### config.mk
export PLATFORM = ihp-sg13g2
export DESIGN_NAME = ov7670_capture_flat
export DESIGN_NICKNAME = d
export VERILOG_FILES = /design/src/rtl/ov7670_pkg.sv /design/src/rtl/ov7670_capture_if.sv /design/src/rtl/ov7670_capture_cam_sync_edge.sv /design/src/rtl/ov7670_capture.sv /design/src/flat_wrapper.sv
export SDC_FILE = /design/constraint.sdc
export NUM_CORES = 1
export LEC_CHECK = 0
export ABC_AREA = 1
export BUFFER_PORTS_ARGS = -buffer_cell sg13g2_buf_2
export CAP_MARGIN = 20
export CORE_UTILIZATION = 56
export DETAILED_ROUTE_END_ITERATION = 8
export GPL_TIMING_DRIVEN = 0
export PLACE_DENSITY = 0.82
export SLEW_MARGIN = 20
export SYNTH_ARGS = -nofsm -noshare
export SYNTH_HDL_FRONTEND = slang
export SYNTH_SLANG_ARGS = --single-unit
### constraint.sdc
create_clock -name pclk -period 1.34 [get_ports pclk]
set_clock_uncertainty 0.1 [all_clocks]
set_input_delay 0.067 -clock pclk [delete_from_list [all_inputs] [get_ports pclk]]
set_output_delay 0.067 -clock pclk [all_outputs]
set_load 0.005 [all_outputs]
### src/rtl/ov7670_pkg.sv
// ov7670_pkg: shared constants, FSM state type and pixel conversion helpers
// for the OV7670 capture block and its frame-buffer neighbours.
//   H_ACTIVE / V_ACTIVE : camera geometry before 2:1 decimation
//   FB_DEPTH / ADDR_W   : shared 320x240 frame buffer and its address width
//   PIX_W               : stored pixel width {R,G,B} 4 bits each
package ov7670_pkg;

   localparam int H_ACTIVE = 640;
   localparam int V_ACTIVE = 480;
   localparam int FB_DEPTH = 76800;
   localparam int ADDR_W   = 17;
   localparam int PIX_W    = 12;

   typedef enum logic [1:0] {
      WAIT_SYNC = 2'd0,
      BLANK     = 2'd1,
      ACTIVE    = 2'd2
   } cap_state_t;

   // hi = RRRRRGGG, lo = GGGBBBBB; keep the top 4 bits of each field.
   function automatic logic [PIX_W-1:0] rgb565_to_444(input logic [7:0] hi,
                                                      input logic [7:0] lo);
      return {hi[7:4], hi[2:0], lo[7], lo[4:1]};
   endfunction

   // Y = (R5 + 2*G6[5:1] + B5) >> 3, replicated into all three channels.
   function automatic logic [PIX_W-1:0] rgb565_to_gray(input logic [7:0] hi,
                                                       input logic [7:0] lo);
      logic [6:0] sum;
      logic [3:0] y;
      sum = {2'b00, hi[7:3]} + {1'b0, hi[2:0], lo[7:6], 1'b0} + {2'b00, lo[4:0]};
      y   = sum[6:3];
      return {y, y, y};
   endfunction

endpackage

### src/rtl/ov7670_capture_if.sv
// ov7670_capture_if: camera parallel bus plus frame-buffer write port.
//   master : camera/source side (drives cam_*, observes fb_* and frame_done)
//   slave  : capture block side (samples cam_*, drives fb_* and frame_done)
interface ov7670_capture_if #(
   parameter int ADDR_W = ov7670_pkg::ADDR_W
);
   import ov7670_pkg::*;

   logic              cam_vsync;
   logic              cam_href;
   logic [7:0]        cam_d;
   logic              fb_we;
   logic [ADDR_W-1:0] fb_addr;
   logic [PIX_W-1:0]  fb_data;
   logic              frame_done;

   modport master (
      output cam_vsync, cam_href, cam_d,
      input  fb_we, fb_addr, fb_data, frame_done
   );

   modport slave (
      input  cam_vsync, cam_href, cam_d,
      output fb_we, fb_addr, fb_data, frame_done
   );

endinterface

### src/rtl/ov7670_capture_cam_sync_edge.sv
// cam_sync_edge: registers the camera bus once on pclk and keeps a second
// delayed copy of vsync/href for edge detection.
//   i_vsync/i_href/i_d : raw camera inputs
//   o_vsync/o_href/o_d : registered copies used for all decisions
//   o_vs_rise/o_vs_fall/o_hr_fall : single-cycle edge flags
module cam_sync_edge (
   input  logic       pclk,
   input  logic       rst_n,
   input  logic       i_vsync,
   input  logic       i_href,
   input  logic [7:0] i_d,
   output logic       o_vsync,
   output logic       o_href,
   output logic [7:0] o_d,
   output logic       o_vs_rise,
   output logic       o_vs_fall,
   output logic       o_hr_fall
);

   logic       r_vs1, r_vs2;
   logic       r_hr1, r_hr2;
   logic [7:0] r_d1;

   always_ff @(posedge pclk or negedge rst_n) begin
      if (!rst_n) begin
         r_vs1 <= 1'b0;
         r_vs2 <= 1'b0;
         r_hr1 <= 1'b0;
         r_hr2 <= 1'b0;
         r_d1  <= 8'h00;
      end else begin
         r_vs1 <= i_vsync;
         r_vs2 <= r_vs1;
         r_hr1 <= i_href;
         r_hr2 <= r_hr1;
         r_d1  <= i_d;
      end
   end

   assign o_vsync   = r_vs1;
   assign o_href    = r_hr1;
   assign o_d       = r_d1;
   assign o_vs_rise = r_vs1 & ~r_vs2;
   assign o_vs_fall = ~r_vs1 & r_vs2;
   assign o_hr_fall = ~r_hr1 & r_hr2;

endmodule

### src/rtl/ov7670_capture.sv
// ov7670_capture: samples the OV7670 RGB565 byte stream, decimates 2:1 in
// both axes and writes 12-bit pixels into the shared frame buffer.
//   pclk, rst_n : camera pixel clock, async active-low reset
//   bus (slave) : cam_vsync/cam_href/cam_d in; fb_we/fb_addr/fb_data and
//                 frame_done out
// Build option: define CAPTURE_GRAY_EN to store {Y,Y,Y} luma instead of RGB444.
//
// state     | meaning
// ----------+-----------------------------------------------------------
// WAIT_SYNC | after reset; skip the partial frame until a vsync rise
// BLANK     | vertical blanking; vsync fall restarts address/counters
// ACTIVE    | capturing lines; vsync rise ends the frame (frame_done)
module ov7670_capture
   import ov7670_pkg::*;
#(
   parameter int H_ACTIVE = ov7670_pkg::H_ACTIVE,
   parameter int V_ACTIVE = ov7670_pkg::V_ACTIVE,
   parameter int FB_DEPTH = ov7670_pkg::FB_DEPTH,
   parameter int ADDR_W   = ov7670_pkg::ADDR_W
) (
   input  logic               pclk,
   input  logic               rst_n,
   ov7670_capture_if.slave    bus
);

   localparam int COL_W = $clog2(H_ACTIVE) + 1;
   localparam int LINE_W = $clog2(V_ACTIVE) + 1;

   logic             w_vsync, w_href;
   logic [7:0]       w_d;
   logic             w_vs_rise, w_vs_fall, w_hr_fall;

   cap_state_t       r_state, w_next;
   logic             w_frame_start, w_frame_end;

   logic             r_phase;
   logic [7:0]       r_hi;
   logic [COL_W-1:0] r_col;
   logic [LINE_W-1:0] r_line;
   logic [ADDR_W:0]  r_wr_cnt;
   logic             w_full;
   logic [PIX_W-1:0] w_pix;

   logic             r_fb_we;
   logic [ADDR_W-1:0] r_fb_addr;
   logic [PIX_W-1:0] r_fb_data;
   logic             r_frame_done;

   cam_sync_edge u_sync (
      .pclk      (pclk),
      .rst_n     (rst_n),
      .i_vsync   (bus.cam_vsync),
      .i_href    (bus.cam_href),
      .i_d       (bus.cam_d),
      .o_vsync   (w_vsync),
      .o_href    (w_href),
      .o_d       (w_d),
      .o_vs_rise (w_vs_rise),
      .o_vs_fall (w_vs_fall),
      .o_hr_fall (w_hr_fall)
   );

   always_ff @(posedge pclk or negedge rst_n) begin
      if (!rst_n) r_state <= WAIT_SYNC;
      else        r_state <= w_next;
   end

   always_comb begin
      w_next        = r_state;
      w_frame_start = 1'b0;
      w_frame_end   = 1'b0;
      case (r_state)
         WAIT_SYNC: if (w_vs_rise) w_next = BLANK;
         BLANK: begin
            if (w_vs_fall) begin
               w_next        = ACTIVE;
               w_frame_start = 1'b1;
            end
         end
         ACTIVE: begin
            if (w_vs_rise) begin
               w_next      = BLANK;
               w_frame_end = 1'b1;
            end
         end
         default: w_next = WAIT_SYNC;
      endcase
   end

   // Write count carries one extra bit so it can reach FB_DEPTH itself.
   assign w_full = (r_wr_cnt >= (ADDR_W+1)'(FB_DEPTH));

`ifdef CAPTURE_GRAY_EN
   assign w_pix = rgb565_to_gray(r_hi, w_d);
`else
   assign w_pix = rgb565_to_444(r_hi, w_d);
`endif

   always_ff @(posedge pclk or negedge rst_n) begin
      if (!rst_n) begin
         r_phase      <= 1'b0;
         r_hi         <= 8'h00;
         r_col        <= '0;
         r_line       <= '0;
         r_wr_cnt     <= '0;
         r_fb_we      <= 1'b0;
         r_fb_addr    <= '0;
         r_fb_data    <= '0;
         r_frame_done <= 1'b0;
      end else begin
         r_fb_we      <= 1'b0;
         r_frame_done <= w_frame_end;
         if (w_frame_start) begin
            r_phase   <= 1'b0;
            r_col     <= '0;
            r_line    <= '0;
            r_wr_cnt  <= '0;
            r_fb_addr <= '0;
         end else if (r_state == ACTIVE && !w_vs_rise) begin
            if (w_href) begin
               if (!r_phase) begin
                  r_hi    <= w_d;
                  r_phase <= 1'b1;
               end else begin
                  r_phase <= 1'b0;
                  r_col   <= r_col + 1'b1;
                  if (!r_col[0] && !r_line[0] && !w_full) begin
                     r_fb_we   <= 1'b1;
                     r_fb_data <= w_pix;
                     r_fb_addr <= r_wr_cnt[ADDR_W-1:0];
                     r_wr_cnt  <= r_wr_cnt + 1'b1;
                  end
               end
            end else begin
               r_phase <= 1'b0;
               r_col   <= '0;
            end
            if (w_hr_fall) r_line <= r_line + 1'b1;
         end else begin
            // Outside capture (or on a mid-line vsync rise) a half pixel is dropped.
            r_phase <= 1'b0;
         end
      end
   end

   assign bus.fb_we      = r_fb_we;
   assign bus.fb_addr    = r_fb_addr;
   assign bus.fb_data    = r_fb_data;
   assign bus.frame_done = r_frame_done;

endmodule

### src/flat_wrapper.sv
// flat-port wrapper written by rule: the top's interface ports become plain ports
module ov7670_capture_flat import ov7670_pkg::*;
#(
   parameter int H_ACTIVE = ov7670_pkg::H_ACTIVE,
   parameter int V_ACTIVE = ov7670_pkg::V_ACTIVE,
   parameter int FB_DEPTH = ov7670_pkg::FB_DEPTH,
   parameter int ADDR_W   = ov7670_pkg::ADDR_W
)
  (pclk, rst_n, bus_cam_vsync, bus_cam_href, bus_cam_d, bus_fb_we, bus_fb_addr, bus_fb_data, bus_frame_done);
  ov7670_capture_if #(.ADDR_W(ADDR_W)) bus_i ();
  input  logic pclk;
  input  logic rst_n;
  input wire logic [$bits(bus_i.cam_vsync)-1:0] bus_cam_vsync;
  input wire logic [$bits(bus_i.cam_href)-1:0] bus_cam_href;
  input wire logic [$bits(bus_i.cam_d)-1:0] bus_cam_d;
  output wire logic [$bits(bus_i.fb_we)-1:0] bus_fb_we;
  output wire logic [$bits(bus_i.fb_addr)-1:0] bus_fb_addr;
  output wire logic [$bits(bus_i.fb_data)-1:0] bus_fb_data;
  output wire logic [$bits(bus_i.frame_done)-1:0] bus_frame_done;
  assign bus_i.cam_vsync = bus_cam_vsync;
  assign bus_i.cam_href = bus_cam_href;
  assign bus_i.cam_d = bus_cam_d;
  assign bus_fb_we = bus_i.fb_we;
  assign bus_fb_addr = bus_i.fb_addr;
  assign bus_fb_data = bus_i.fb_data;
  assign bus_frame_done = bus_i.frame_done;
  ov7670_capture #(.H_ACTIVE(H_ACTIVE), .V_ACTIVE(V_ACTIVE), .FB_DEPTH(FB_DEPTH), .ADDR_W(ADDR_W)) u_core (.pclk(pclk), .rst_n(rst_n), .bus(bus_i));
endmodule
==> results of run 1 <==
-- kinds of logic after synthesis --
logic type	after synthesis	synth area share (%)
compound gates	52	9.018
flops	73	66.07
mux	8	2.682
xor+xnor	1	0.2682
simple gates	103	15.96
buf+inv	48	6.001
-- synth_stat cells, drive strengths merged --
| cell | instances |
|---|---|
| a21o | 3 |
| a21oi | 11 |
| and2 | 1 |
| buf | 9 |
| dfrbpq | 73 |
| inv | 39 |
| mux2 | 8 |
| nand2 | 51 |
| nand2b | 1 |
| nand3 | 12 |
| nand3b | 1 |
| nand4 | 2 |
| nor2 | 22 |
| nor2b | 4 |
| nor3 | 9 |
| o21ai | 38 |
| xnor2 | 1 |
-- per-layer routing --
layer	vias up	routed length (um)
Metal5	-	4
Metal3	96	4127
Metal1	1214	-
Metal4	2	608
Metal2	1122	5704
-- layout by cell type (no fill, tap or decap) --
| master | Yosys | final |
|---|---|---|
| sg13g2_a21o_1 | 3 | 3 |
| sg13g2_a21oi_1 | 10 | 10 |
| sg13g2_a21oi_2 | 1 | 1 |
| sg13g2_and2_1 | 1 | 1 |
| sg13g2_buf_1 | 0 | 29 |
| sg13g2_buf_16 | 0 | 4 |
| sg13g2_buf_2 | 5 | 47 |
| sg13g2_buf_4 | 4 | 8 |
| sg13g2_buf_8 | 0 | 22 |
| sg13g2_dfrbpq_1 | 73 | 68 |
| sg13g2_dfrbpq_2 | 0 | 5 |
| sg13g2_dlygate4sd3_1 | 0 | 11 |
| sg13g2_inv_1 | 34 | 40 |
| sg13g2_inv_2 | 5 | 4 |
| sg13g2_inv_4 | 0 | 2 |
| sg13g2_mux2_1 | 8 | 8 |
| sg13g2_nand2_1 | 45 | 44 |
| sg13g2_nand2_2 | 6 | 7 |
| sg13g2_nand2b_1 | 1 | 1 |
| sg13g2_nand3_1 | 12 | 12 |
| sg13g2_nand3b_1 | 1 | 1 |
| sg13g2_nand4_1 | 2 | 2 |
| sg13g2_nor2_1 | 16 | 16 |
| sg13g2_nor2_2 | 6 | 6 |
| sg13g2_nor2b_1 | 3 | 3 |
| sg13g2_nor2b_2 | 1 | 1 |
| sg13g2_nor3_1 | 8 | 6 |
| sg13g2_nor3_2 | 1 | 3 |
| sg13g2_o21ai_1 | 38 | 38 |
| sg13g2_xnor2_1 | 1 | 1 |
-- worst paths after layout --
check / from / endpoint / slack (ns)
setup / recovery: u_core.r_wr_cnt[0]$_DFFE_PN0P_ / u_core.r_wr_cnt[6]$_DFFE_PN0P_ / -0.02
hold / removal: bus_cam_vsync / u_core.u_sync.o_vsync$_DFF_PN0_ / 0.1
min in group asynchronous: rst_n / u_core.bus.fb_we$_DFF_PN0_ / 0.32
hold reg to reg: u_core.u_sync.o_href$_DFF_PN0_ / u_core.u_sync.r_hr2$_DFF_PN0_ / 0.12
setup reg to reg: u_core.r_wr_cnt[0]$_DFFE_PN0P_ / u_core.r_wr_cnt[6]$_DFFE_PN0P_ / -0.02
max in group asynchronous: rst_n / u_core.bus.fb_data[6]$_DFFE_PN0P_ / 0.23
-- area by class of cell --
class	instances	share of cell area (%)
sequential	73	51.10
multi-input combinational	164	21.80
timing repair buffer	95	15.02
clock buffer	17	5.586
inverter	39	3.284
buffer	9	2.664
clock inverter	7	0.5431
-- worst max-delay path: stages (launching register included) --
cell and delay [ns]:
sg13g2_dfrbpq_1 0.19, sg13g2_nand2_2 0.09, sg13g2_nor2_1 0.11, sg13g2_nand3_1 0.17, sg13g2_nor2_1 0.13, sg13g2_inv_1 0.11, sg13g2_nor2_1 0.15, sg13g2_nor2_1 0.07
sg13g2_nor3_1 0.09
-- metrics by stage --
| step | setup TNS (ns) | cell area [sq um] |
|---|---|---|
| after floorplan | 0 | 5412 |
| after global placement | 0 | 5793 |
| after detailed placement | -4.170 | 5960 |
| after CTS | 0 | 6633 |
| after global routing | -0.2465 | 7016 |
| final | -0.01650 | 7016 |
-- flip-flops by register name (all words and copies together) (netlist names) --
signal	flops
u_core.r_phase	1
u_core.u_sync.r_vs2	1
u_core.r_col	1
u_core.bus.fb_we	1
u_core.bus.fb_addr	17
u_core.r_hi	7
u_core.bus.fb_data	12
u_core.r_state	2
u_core.u_sync.o_vsync	1
u_core.r_line	1
u_core.bus.frame_done	1
u_core.u_sync.o_d	8
u_core.u_sync.r_hr2	1
u_core.u_sync.o_href	1
u_core.r_wr_cnt	18
-- timing repair --
item,CTS,global route
hold buffers,11,0
pin swaps,4,9
setup endpoints to repair,30,41
setup buffers,2,17
endpoints found under the hold margin,14,0
gates resized for setup,12,30
-- power by group --
group / switching [mW] / internal, mW / total (mW)
registers: 0.0558 / 3.20 / 3.25
clock network: 0.580 / 0.914 / 1.49
logic: 0.193 / 0.166 / 0.358
total: 0.828 / 4.27 / 5.10
==> reports/summary.md, run 1 <==
Routability-driven placement finished with a final weighted congestion of 0.5025. In this run the worst hold path is classified as primary input to flop. Number of placed cells counting well taps: 350. The master cell of the clock root buffer is sg13g2_buf_4. The first global-routing pass estimated 15.71 mm of wire. Cells with a size suffix above 1 make up 27.23% of the layout. Power spread over the standard cell area amounts to 727.3 nW/um^2.

During I/O placement, the number of pins put on the boundary was 43. For this design, the sink count on the clock tree is 73. The number of failing setup endpoints in the final timing report is 1, and the synthesized netlist cell count is 285. The post-route worst hold slack is 0.09610 ns. From left edge to right edge, the die measures 133.3 um. The final critical path takes up 101.2% of the cycle. The biggest fanout along the worst timing path works out to 4.

Global routing finished with a remaining overflow of 0. The final reports fail on fanout limit, setup timing. The longest clock path from root to sink contains 2 buffers. The number of antenna diodes in the final layout is 0. TritonCTS built the clock tree.

The wire-length estimate of the detail-placed layout is 7.151 mm. After the first detailed-routing iteration, the DRC count stood at 214. The distinct cell type count after synthesis came out at 24. The logs give 2363 for the number of global-route vias before repair and 0 for the final-report max-slew violation count. Max-cap violations in this run came to 0. The category of the worst setup path launch point was a flop. The global-route usage over all layers is 8.082%, and the detailed-route vias per instance is 6.025. The later pin in the worst-skew pair is clocked with a latency of 0.33 ns. Summing every instance area after synthesis gives 5412 sq um. The average size of a mapped cell works out to 18.99 sq um. The run gives 3585 sq um as the register area. The number of detailed-routing iterations run before antenna repair is 4, and the timing-limited maximum frequency is 737.2 MHz. For the standby leakage power, the log shows 197.4 nW. The initial antenna violation count was 0; the remaining design rule violation count was 0.

The final hold violation count is 0. The maximum VDD drop was 6.129 mV; the post-layout instance count excluding filler cells was 404. The count of yosys warnings during synthesis came out at 1. In the final layout, the multi-input gates occupy 1530 sq um. The largest area contributor in the synthesized netlist is sg13g2_dfrbpq_1. The most congested layer reported by global routing is Metal2. For the number of max-fanout violations in the final report, the log shows 1. Buffers placed on the I/O ports in this run total 42. The final routed wire length divided by cell count was 25.86 um. Maximum level of the CTS H-tree: 4. In the global route stage, Metal4 resource usage came out at 0.4767%. Counting every net in the synthesized netlist gives 297.

For the post-route total power, the log shows 5.103 mW. The worst-case setup margin in the final layout is -0.01650 ns, and the area added between synthesis and finish is 29.63%. The transition time of the tightest slew-check pin was 0.2445 ns. After layout, the minimum clock period comes to 1.357 ns.

The synthesized design contains 73 register bits. For this run, global-route usage on Metal2 was measured as 21.80%. The number of cells on the worst hold path was 2; the core box area was 9253 sq um. Prior to clock tree synthesis, the placed netlist has a worst setup slack of -0.2785 ns. Clock-pin slew was measured on the worst setup and hold paths at 0.03 ns. The routed layout has 2434 vias. After filler insertion, the fill cell instance count of the layout stands at 370.

Sorting the synthesized cells by area gives the leading types as sg13g2_dfrbpq_1 66%, sg13g2_o21ai_1 6.4%, sg13g2_nand2_1 6.0%, sg13g2_inv_1 3.4%, sg13g2_mux2_1 2.7%. After the last flow step, the layout net total stands at 411. Number of rows in the core area: 25. The tools report the fraction of Metal3 tracks used by global routing as 11.41%. The final wirelength is 10.45 mm, and the well tap count is 0. The initial utilization of the core area, before any placement, comes to 58.49%.

Clock tree synthesis inserted a total of 17 buffers. The run gives 0 as the count of nets left with antenna violations after detail routing. Once layout is complete, the utilization of the core stands at 75.82%. The setup path with the least slack is of type flop to flop.

At the worst endpoint, the required time is 1.44 ns. The sequential area share after synthesis came out at 66.07%. The number of cells on the worst reg-to-reg path is 8. The floorplan step defined a die boundary enclosing 17770 sq um. The chip height came out at 133.3 um. The sort of element at the end of the critical path was a flop. The pin count of the biggest net entering global routing was 17; the worst endpoint data arrival time was 1.45 ns. Setup repair after global routing could not meet its margin everywhere.

The share of the synthesized area in the top cell type was 66.07%. The flow ran to the end, but the final reports show violations. Measured against its own limit, the worst slew margin works out to 90.25%.
Note: power is estimated with default switching activity, not from simulation.
==> inputs of run 2 (changes only) <==
--- a/config.mk
+++ b/config.mk
@@ -8,10 +8,10 @@
 export ABC_AREA = 1
 export BUFFER_PORTS_ARGS = -buffer_cell sg13g2_buf_2
 export CAP_MARGIN = 20
-export CORE_UTILIZATION = 56
+export CORE_UTILIZATION = 60
 export DETAILED_ROUTE_END_ITERATION = 8
 export GPL_TIMING_DRIVEN = 0
-export PLACE_DENSITY = 0.82
+export PLACE_DENSITY = 0.87
 export SLEW_MARGIN = 20
 export SYNTH_ARGS = -nofsm -noshare
 export SYNTH_HDL_FRONTEND = slang
==> constraint.sdc (replaced) <==
create_clock -name pclk -period 1.6 [get_ports pclk]
set_clock_uncertainty 0.1 [all_clocks]
set_input_delay 0.08 -clock pclk [delete_from_list [all_inputs] [get_ports pclk]]
set_output_delay 0.08 -clock pclk [all_outputs]
set_load 0.005 [all_outputs]
==> run 2 against run 1 <==
Net effect:
- the flow finishes with violations (fanout limit)
- critical path depth rose by 3
- worst setup slack improved by 0.14 ns
- worst hold slack lost 0.0089 ns
- critical path type unchanged
- critical endpoint is now u_core.bus.fb_data[0]$_DFFE_PN0P_
- highest routed layer unchanged
==> reports/summary.md, run 2 (synthesis gave the netlist of run 1 again) <==
The count of max-cap constraint violations is 0 (unchanged). The tools report the core box area as 8578 sq um (-7.3%). The run gives 0 (unchanged) as the final-report max-slew violation count.

The effective utilization at floorplan was 63.09% (+4.6 points); the initial antenna violation count was 0 (unchanged). Setup repair after global routing left no endpoint under its margin. The transition time of the tightest slew-check pin works out to 0.2555 ns (+0.01099 ns). The switching component of the power was 680.5 uW (-18%); the number of input and output port buffers inserted was 42 (unchanged).

The number of nets at the end of the flow is 391 (-4.9%), and the net switching fraction of the power is 16.08% (-0.15 points). The power share of the clock group is 29.5% (+0.2 points), and the internal power consumption is 3.551 mW (-17%). The logs give 17 (unchanged) for the pin count of the biggest net entering global routing and 1.59 ns (+0.14 ns) for the worst endpoint data arrival time.

Diode insertion count for antenna repair: 0 (unchanged). The critical path is of the flop to flop type. The post-route total power is 4.232 mW (-17%).

The run gives 0 (unchanged) as the final hold violation count. The biggest fanout along the worst timing path is 8 (+4). The tools report the number of detailed-routing iterations run before antenna repair as 4 (unchanged). The clock input transition at the sequential cells of the worst setup and hold paths was 0.03 ns (about the same); the power density of the placed cells was 645.2 nW/um^2 (-11%).

The top cell types in the final layout, fill and taps aside, are 73 x sg13g2_dfrbpq_1, 50 x sg13g2_buf_2, 45 x sg13g2_nand2_1. The area enclosed by the die boundary came out at 16890 sq um (-4.9%). The combinational power share was 6.3% (-0.7 points); the post-layout instance count excluding filler cells was 384 (-5.0%). The detailed-route vias per instance came out at 5.823 (-3.4%). The number of flip-flops under the largest register name is 18 (unchanged). The shortest period the worst path allows was 1.473 ns (+0.1165 ns). The tools report the number of failing setup endpoints in the final timing report as 0 (-1). CTS placed an instance of sg13g2_buf_4 at the clock tree root. The number of global-route vias before repair came out at 2297 (-2.8%). The fraction of final layout cells sized beyond drive strength 1 works out to 23.70% (-3.5 points). For the global-route usage over all layers, the log shows 7.964% (-0.12 points).

The tools report the global placement routability congestion as 0.4906 (-2.4%). The number of placed cells counting well taps was 350 (unchanged). Path class of the lowest-slack min-delay path: primary input to async pin.

Final routed wire length divided by cell count: 23.99 um (-7.2%). The final reports fail on fanout limit. Total half-perimeter wirelength after legalization and detailed placement: 6.832 mm (-4.5%). STA classifies the critical path startpoint as a flop. The number of sinks driven by the clock tree was 73 (unchanged).

The first-pass GRT wire length is 15.02 mm (-4.4%), and the chip height is 130.0 um (-2.5%). The top-level I/O count was 43 (unchanged). Highest metal layer with signal wires: Metal5. The number of max-fanout violations in the final report is 1 (unchanged). For the length of routed Metal4 wiring, the log shows 276 um (-55%).

The worst relative slew slack came out at 89.81% (-0.44 points). Clock latency on the worst-skew pair: 0.33 ns (about the same). The well tap count came out at 0 (unchanged).

The run gives 0 (unchanged) as the remaining global-route overflow. The tools report the worst path required time as 1.71 ns (+0.27 ns). The run gives 678.9 MHz (-7.9%) as the timing-limited maximum frequency.

The width of the die came out at 130.0 um (-2.5%). The most frequent standard cell in the layout excluding fill and tap cells was sg13g2_dfrbpq_1. The portion of the clock cycle consumed by the worst path in the final layout was 92.06% (-9.2 points). The register with the most flip-flops in the final layout is u_core.r_wr_cnt. The logs give 17 (unchanged) for the number of clock buffers inserted by TritonCTS and 5.580 mV (-9.0%) for the maximum VDD drop. Compared with the post-synthesis result, the final layout area differs by 21.19%.

The logs give 64.2% (+0.5 points) for the sequential share of power and 0 (unchanged) for the remaining design rule violation count. The deepest clock path buffer count came out at 2 (unchanged). The number of rows in the core area is 24 (-4.0%), and the wire length the detailed router placed on Metal2 is 4.943 mm (-13%).

The total number of vias is 2236 (-8.1%), and the number of DRC markers after the initial detailed-route iteration is 111 (-48%). TritonCTS built the clock tree. Standby leakage power: 174.9 nW (-11%). The flow ran to the end, but the final reports show violations. The post-CTS repair timing setup buffer count was 0 (-2); the count of nets left with antenna violations after detail routing was 0 (unchanged).

The maximum level of the CTS H-tree came out at 4 (unchanged). The total length of routed Metal3 wires is 3.986 mm (-3.4%), and the final wirelength is 9.211 mm (-12%). The tools report the sort of element at the end of the critical path as a flop.
-- run 2: changes by cell type in the layout (fill, tap and decap cells not counted), moves of 4 or more --
cell,previous run,this run
sg13g2_buf_1,29,20
sg13g2_buf_16,4,0
sg13g2_buf_8,22,16
sg13g2_dfrbpq_1,68,73
sg13g2_dfrbpq_2,5,0
-- run 2: timing repair --
item	in CTS	in global routing
endpoints found under the hold margin	10	0
resized for setup	1	2
setup endpoints to repair	5	18
hold buffers	10	0
-- run 2: metrics by stage --
step / TNS [ns] / setup WS (ns) / instance area (sq um) / hold WS, ns / utilization (%)
2_1_floorplan: 0 / 0.5280 / 5412 / 0.01223 / -
3_3_place_gp: 0 / 0.3287 / 5793 / 0.07073 / 67.53
3_5_place_dp: -0.1455 / -0.04052 / 5960 / 0.07113 / 69.48
4_1_cts: 0 / 0.008148 / 6555 / 0.09805 / 76.42
5_1_grt: 0 / 0.004945 / 6559 / 0.08247 / 76.46
6_report: 0 / 0.1270 / 6559 / 0.08718 / 76.46
-- run 2: path summary, 6_finish.rpt --
path                       depth (start not counted)  slack (ns)                           endpoint                            start
max                                               11        0.13  u_core.bus.fb_data[0]$_DFFE_PN0P_  u_core.r_wr_cnt[10]$_DFFE_PN0P_
min                                                3        0.09     u_core.r_wr_cnt[9]$_DFFE_PN0P_                            rst_n
max reg2reg                                       11        0.13  u_core.bus.fb_data[0]$_DFFE_PN0P_  u_core.r_wr_cnt[10]$_DFFE_PN0P_
min reg2reg                                        0        0.13      u_core.u_sync.r_hr2$_DFF_PN0_   u_core.u_sync.o_href$_DFF_PN0_
max in group asynchronous                          5        0.71  u_core.bus.fb_addr[5]$_DFFE_PN0P_                            rst_n
min in group pclk                                  2        0.11     u_core.u_sync.o_d[3]$_DFF_PN0_                     bus_cam_d[3]
-- run 2: cell type report --
cell class	count	area, sq um
Buffer	9	103.4
Clock buffer	17	391.9
Clock inverter	7	38.10
Fill cell	339	2019
Inverter	39	221.4
Multi-Input combinational cell	164	1511
Sequential cell	73	3576
Timing Repair Buffer	75	716.7
-- run 2: power groups by stage --
stage	combinational (mW)	sequential [mW]	clock (mW)
CTS	0.269	2.72	1.26
floorplan	0.147	2.73	0
global route	0.299	2.73	1.35
detailed placement	0.251	2.74	0
global placement	0.220	2.74	0
finish	0.268	2.72	1.25
-- run 2: worst max-delay path, cell delays in order, from the launching register on --
cell             delay (ns)
sg13g2_dfrbpq_1        0.20
sg13g2_nand2_1         0.07
sg13g2_nand2_1         0.05
sg13g2_nand2_1         0.05
sg13g2_nand2_1         0.05
sg13g2_nand2_1         0.07
sg13g2_nand2_2         0.07
sg13g2_buf_4           0.11
sg13g2_buf_2           0.13
sg13g2_buf_4           0.13
sg13g2_buf_2           0.15
sg13g2_mux2_1          0.19
-- run 2: routing by layer --
layer	track usage [%]	vias up
Metal1	-	1174
Metal2	20.95	994
Metal3	11.93	65
Metal4	0.1652	3
Metal5	0	-
==> inputs of run 3 (changes only) <==
--- a/config.mk
+++ b/config.mk
@@ -8,11 +8,12 @@
 export ABC_AREA = 1
 export BUFFER_PORTS_ARGS = -buffer_cell sg13g2_buf_2
 export CAP_MARGIN = 20
-export CORE_UTILIZATION = 60
+export CORE_UTILIZATION = 50
 export DETAILED_ROUTE_END_ITERATION = 8
 export GPL_TIMING_DRIVEN = 0
-export PLACE_DENSITY = 0.87
+export PLACE_DENSITY = 0.78
 export SLEW_MARGIN = 20
 export SYNTH_ARGS = -nofsm -noshare
 export SYNTH_HDL_FRONTEND = slang
+export SYNTH_HIERARCHICAL = 1
 export SYNTH_SLANG_ARGS = --single-unit
==> constraint.sdc (replaced) <==
create_clock -name pclk -period 1.23 [get_ports pclk]
set_clock_uncertainty 0.1 [all_clocks]
set_input_delay 0.0615 -clock pclk [delete_from_list [all_inputs] [get_ports pclk]]
set_output_delay 0.0615 -clock pclk [all_outputs]
set_load 0.005 [all_outputs]
==> run 3 against run 2 <==
Net effect:
- the run ends with fanout limit, setup timing unresolved
- count of clock-buffer cells in the layout rose by 8
- worst setup slack got worse by 0.29 ns
- cell count rose by 12%
- fmax rose by 5.9%
- flip-flop and latch count did not move
- sequential share of layout area fell by 7.9 points
- die area rose by 12%
- global-route usage fell by 0.12 points
- critical endpoint is now u_core/r_wr_cnt[15]$_DFFE_PN0P_
- highest routed layer is now Metal4
==> reports/summary.md, run 3 <==
The biggest fanout along the worst timing path came out at 3 (-5). The most repeated library cell on the critical path was sg13g2_nand2_2. The remaining design rule violation count is 0 (unchanged). Standby leakage power: 225.8 nW (+29%). The most instantiated library cell after synthesis was sg13g2_dfrbpq_1. Share of the synthesized area in the top cell type: 67.64% (+1.6 points).

Number of rows in the core area: 26 (+8.3%). The run gives 17 (unchanged) as the number of clock buffers inserted by TritonCTS. The power density of the placed cells was 752.2 nW/um^2 (+17%).

The maximum level of the CTS H-tree came out at 4 (unchanged). In this run the worst hold path is classified as primary input to flop. The number of failing setup endpoints in the final timing report was 51 (+51); the worst-case setup margin in the final layout was -0.1604 ns (-0.2874 ns). The sequential area share after synthesis was 67.64% (+1.6 points); the detailed-route vias per instance was 5.774 (-0.84%). First-pass GRT wire length: 16.53 mm (+10%). The delay contributed by the slowest stage of the critical path was 0.19 ns (about the same); the final wirelength was 11.16 mm (+21%).

The number of nets at the end of the flow is 428 (+9.5%). The tools report the distinct cell type count after synthesis as 23 (-4.2%). The area enclosed by the die boundary is 19000 sq um (+12%). The chip height was 137.8 um (+6.0%). The total length of routed Metal3 wires is 4.246 mm (+6.5%).

For the deepest clock path buffer count, the log shows 2 (unchanged). u_core/r_wr_cnt holds more flip-flops than any other register. The effective utilization at floorplan was 52.62% (-10 points). For the number of placed cells counting well taps, the log shows 341 (-2.6%).

In this run the clock root is driven by a sg13g2_buf_4. Setup repair after global routing could not meet its margin everywhere. For the pin count of the biggest net entering global routing, the log shows 17 (unchanged). The synthesized flop and latch total is 73 (unchanged). The timing-limited maximum frequency came out at 719.2 MHz (+5.9%).

The worst endpoint data arrival time was 1.51 ns (-0.08 ns); the transition time of the tightest slew-check pin was 0.2405 ns (-0.01507 ns). Relative to the synthesized area, the layout overhead comes to 45.88%. The run gives 4 (unchanged) as the number of detailed-routing iterations run before antenna repair. The run gives 6.241 mV (+12%) as the maximum VDD drop. Traced cell by cell, the critical path runs through nand2_2, inv_2, nand2_2, nor2_2, nand4_1, nor3_2, nand3_1, nand2_1, nor2b_2.

The run gives 0 (unchanged) as the well tap count. Among all stages on the critical path, the largest delay is contributed by sg13g2_dfrbpq_2. The utilization after layout came out at 76.76% (+0.30 points). Post-layout instance count excluding filler cells: 429 (+12%). The logs give 7.846% (-0.12 points) for the global-route usage over all layers and 5287 sq um (-2.3%) for the post-synthesis cell area. The core box area is 10050 sq um (+17%). The number of max-fanout violations in the final report came out at 1 (unchanged). The tools report the sort of element at the end of the critical path as a flop. For the initial antenna violation count, the log shows 0 (unchanged).

Worst relative slew slack: 90.41% (+0.60 points). Length of routed Metal4 wiring: 399 um (+45%). The flow ran to the end, but the final reports show violations. The width of the die works out to 137.8 um (+6.0%). The count of yosys warnings during synthesis was 5 (+4). The global placement routability congestion was 0.4858 (-0.98%); the number of global-route vias before repair was 2456 (+6.9%).

The count of nets left with antenna violations after detail routing is 0 (unchanged). The tools report the category of the worst setup path launch point as a flop. For the total half-perimeter wirelength after legalization and detailed placement, the log shows 6.248 mm (-8.6%). The most frequent standard cell in the layout excluding fill and tap cells is sg13g2_dfrbpq_1.

The post-route worst hold slack was 0.08134 ns (-0.005836 ns); the final routed wire length divided by cell count was 26.00 um (+8.4%). The fraction of final layout cells sized beyond drive strength 1 is 40.56% (+17 points). The commonest cells after synthesis are 73 x sg13g2_dfrbpq_1, 40 x sg13g2_nand2_1, 34 x sg13g2_inv_1.

Remaining global-route overflow: 0 (unchanged). The final-report max-slew violation count came out at 0 (unchanged). Clock input transition at the sequential cells of the worst setup and hold paths: 0.04 ns (about the same).

The kind of cell with the highest combined delay along the critical path is simple AND/OR/NAND/NOR gates. For the count of max-cap constraint violations, the log shows 0 (unchanged). The final hold violation count came out at 0 (unchanged). TritonCTS built the clock tree.

By startpoint and endpoint, the worst setup path is classified as flop to flop. The number of buffer and inverter stages on the critical path was 1 (-3); the worst path required time was 1.35 ns (-0.36 ns). The number of input and output port buffers inserted was 42 (unchanged).

For this run, the leading register cell type out of synthesis is sg13g2_dfrbpq_1. For the placement-stage cell area, the log shows 5826 sq um (-2.3%). Leaving out fill and tap cells, the most frequent cells in the layout are 62 x sg13g2_dfrbpq_1, 53 x sg13g2_buf_2, 47 x sg13g2_buf_1.

The total number of vias is 2477 (+11%). For the post-route cell area, the log shows 7713 sq um (+18%). For the diode insertion count for antenna repair, the log shows 0 (unchanged).

Portion of the clock cycle consumed by the worst path in the final layout: 113.0% (+21 points). The run gives 279 (-2.1%) as the synthesized netlist cell count. Sorting the synthesized cells by area gives the leading types as sg13g2_dfrbpq_1 68%, sg13g2_nand2_1 5.5%, sg13g2_o21ai_1 4.8%, sg13g2_nor2_1 3.7%, sg13g2_inv_1 3.5%.

The run gives 73 (unchanged) as the number of sinks driven by the clock tree. The run gives 6.511 mm (+32%) as the wire length the detailed router placed on Metal2. The number of flip-flops under the largest register name came out at 18 (unchanged). The clock latency on the worst-skew pair is 0.34 ns (about the same), and the top-level I/O count is 43 (unchanged). The logs give 248 (+120%) for the number of DRC markers after the initial detailed-route iteration and 366 (+8.0%) for the number of filler instances in the final layout.

Shortest period the worst path allows: 1.390 ns (-0.08256 ns). The average size of a mapped cell works out to 18.95 sq um (-0.21%). The final reports fail on fanout limit, setup timing. The biggest area contributor in the post-synthesis netlist is sg13g2_dfrbpq_1. The tools report the number of nets in the synthesized netlist as 291 (-2.0%).
-- run 3: routing by layer --
metal	vias up	GRT usage, %	share of wire [%]
Metal5	-	0	0
Metal4	0	0	3.6
Metal3	72	10.66	38
Metal2	1162	22.23	58
Metal1	1243	-	-
-- run 3: cells by family after synthesis --
group | after synthesis | synth area share, %
compound gates | 44 | 7.550
buf+inv | 48 | 5.765
flops | 73 | 67.64
mux | 5 | 1.716
simple gates | 109 | 17.33
-- run 3: final cells by class --
type / count / area, sq um / area share, %
clock buffers: 25 / 450.0 / 5.834
inverters: 40 / 252.2 / 3.270
clock inverters: 7 / 38.10 / 0.4940
plain buffers: 8 / 232.2 / 3.011
flip-flops and latches: 73 / 3596 / 46.62
multi-input cells: 158 / 1629 / 21.12
repair buffers: 118 / 1515 / 19.64
-- run 3: worst paths after layout --
check / start / end / slack [ns] / cells past startpoint
max: u_core/r_wr_cnt[1]$_DFFE_PN0P_ / u_core/r_wr_cnt[15]$_DFFE_PN0P_ / -0.16 / 9
min: bus_cam_href / u_core/u_sync/o_href$_DFF_PN0_ / 0.08 / 2
max reg2reg: u_core/r_wr_cnt[1]$_DFFE_PN0P_ / u_core/r_wr_cnt[15]$_DFFE_PN0P_ / -0.16 / 9
min reg2reg: u_core/u_sync/o_d[5]$_DFF_PN0_ / u_core/r_hi[5]$_DFFE_PN0P_ / 0.18 / 2
max in group asynchronous: rst_n / u_core/u_sync/o_vsync$_DFF_PN0_ / 0.12 / 5
min in group asynchronous: rst_n / u_core/r_state[1]$_DFFE_PN0P_ / 0.35 / 3
-- run 3: power by group --
| group | switching, mW | internal, mW |
|---|---|---|
| clock network | 0.688 | 1.07 |
| registers | 0.0691 | 3.50 |
| logic | 0.243 | 0.227 |
| total | 1.00 | 4.80 |
-- run 3: timing repair --
action / 4_1_cts / 5_1_grt
endpoints found under the setup margin: 54 / 57
hold buffers: 11 / 0
cloned: 0 / 0
endpoints found under the hold margin: 13 / 0
gates resized for setup: 67 / 68
pin swaps: 20 / 23
setup buffers: 26 / 21
-- run 3: worst register-to-register path, delay by kind of cell (launching register included) --
kind,cells,stage delay (ns)
flops,1,0.19
simple gates,8,0.92
buf+inv,1,0.06
-- run 3: stage by stage --
stage	worst slack [ns]	total power, mW	setup TNS (ns)
detailed placement	-0.5150	3.915	-14.87
floorplan	-0.06208	3.761	-0.1284
global route	-0.2290	6.018	-8.383
finish	-0.1604	5.802	-3.601
CTS	-0.08351	5.732	-1.258
global placement	-0.2534	3.882	-9.146
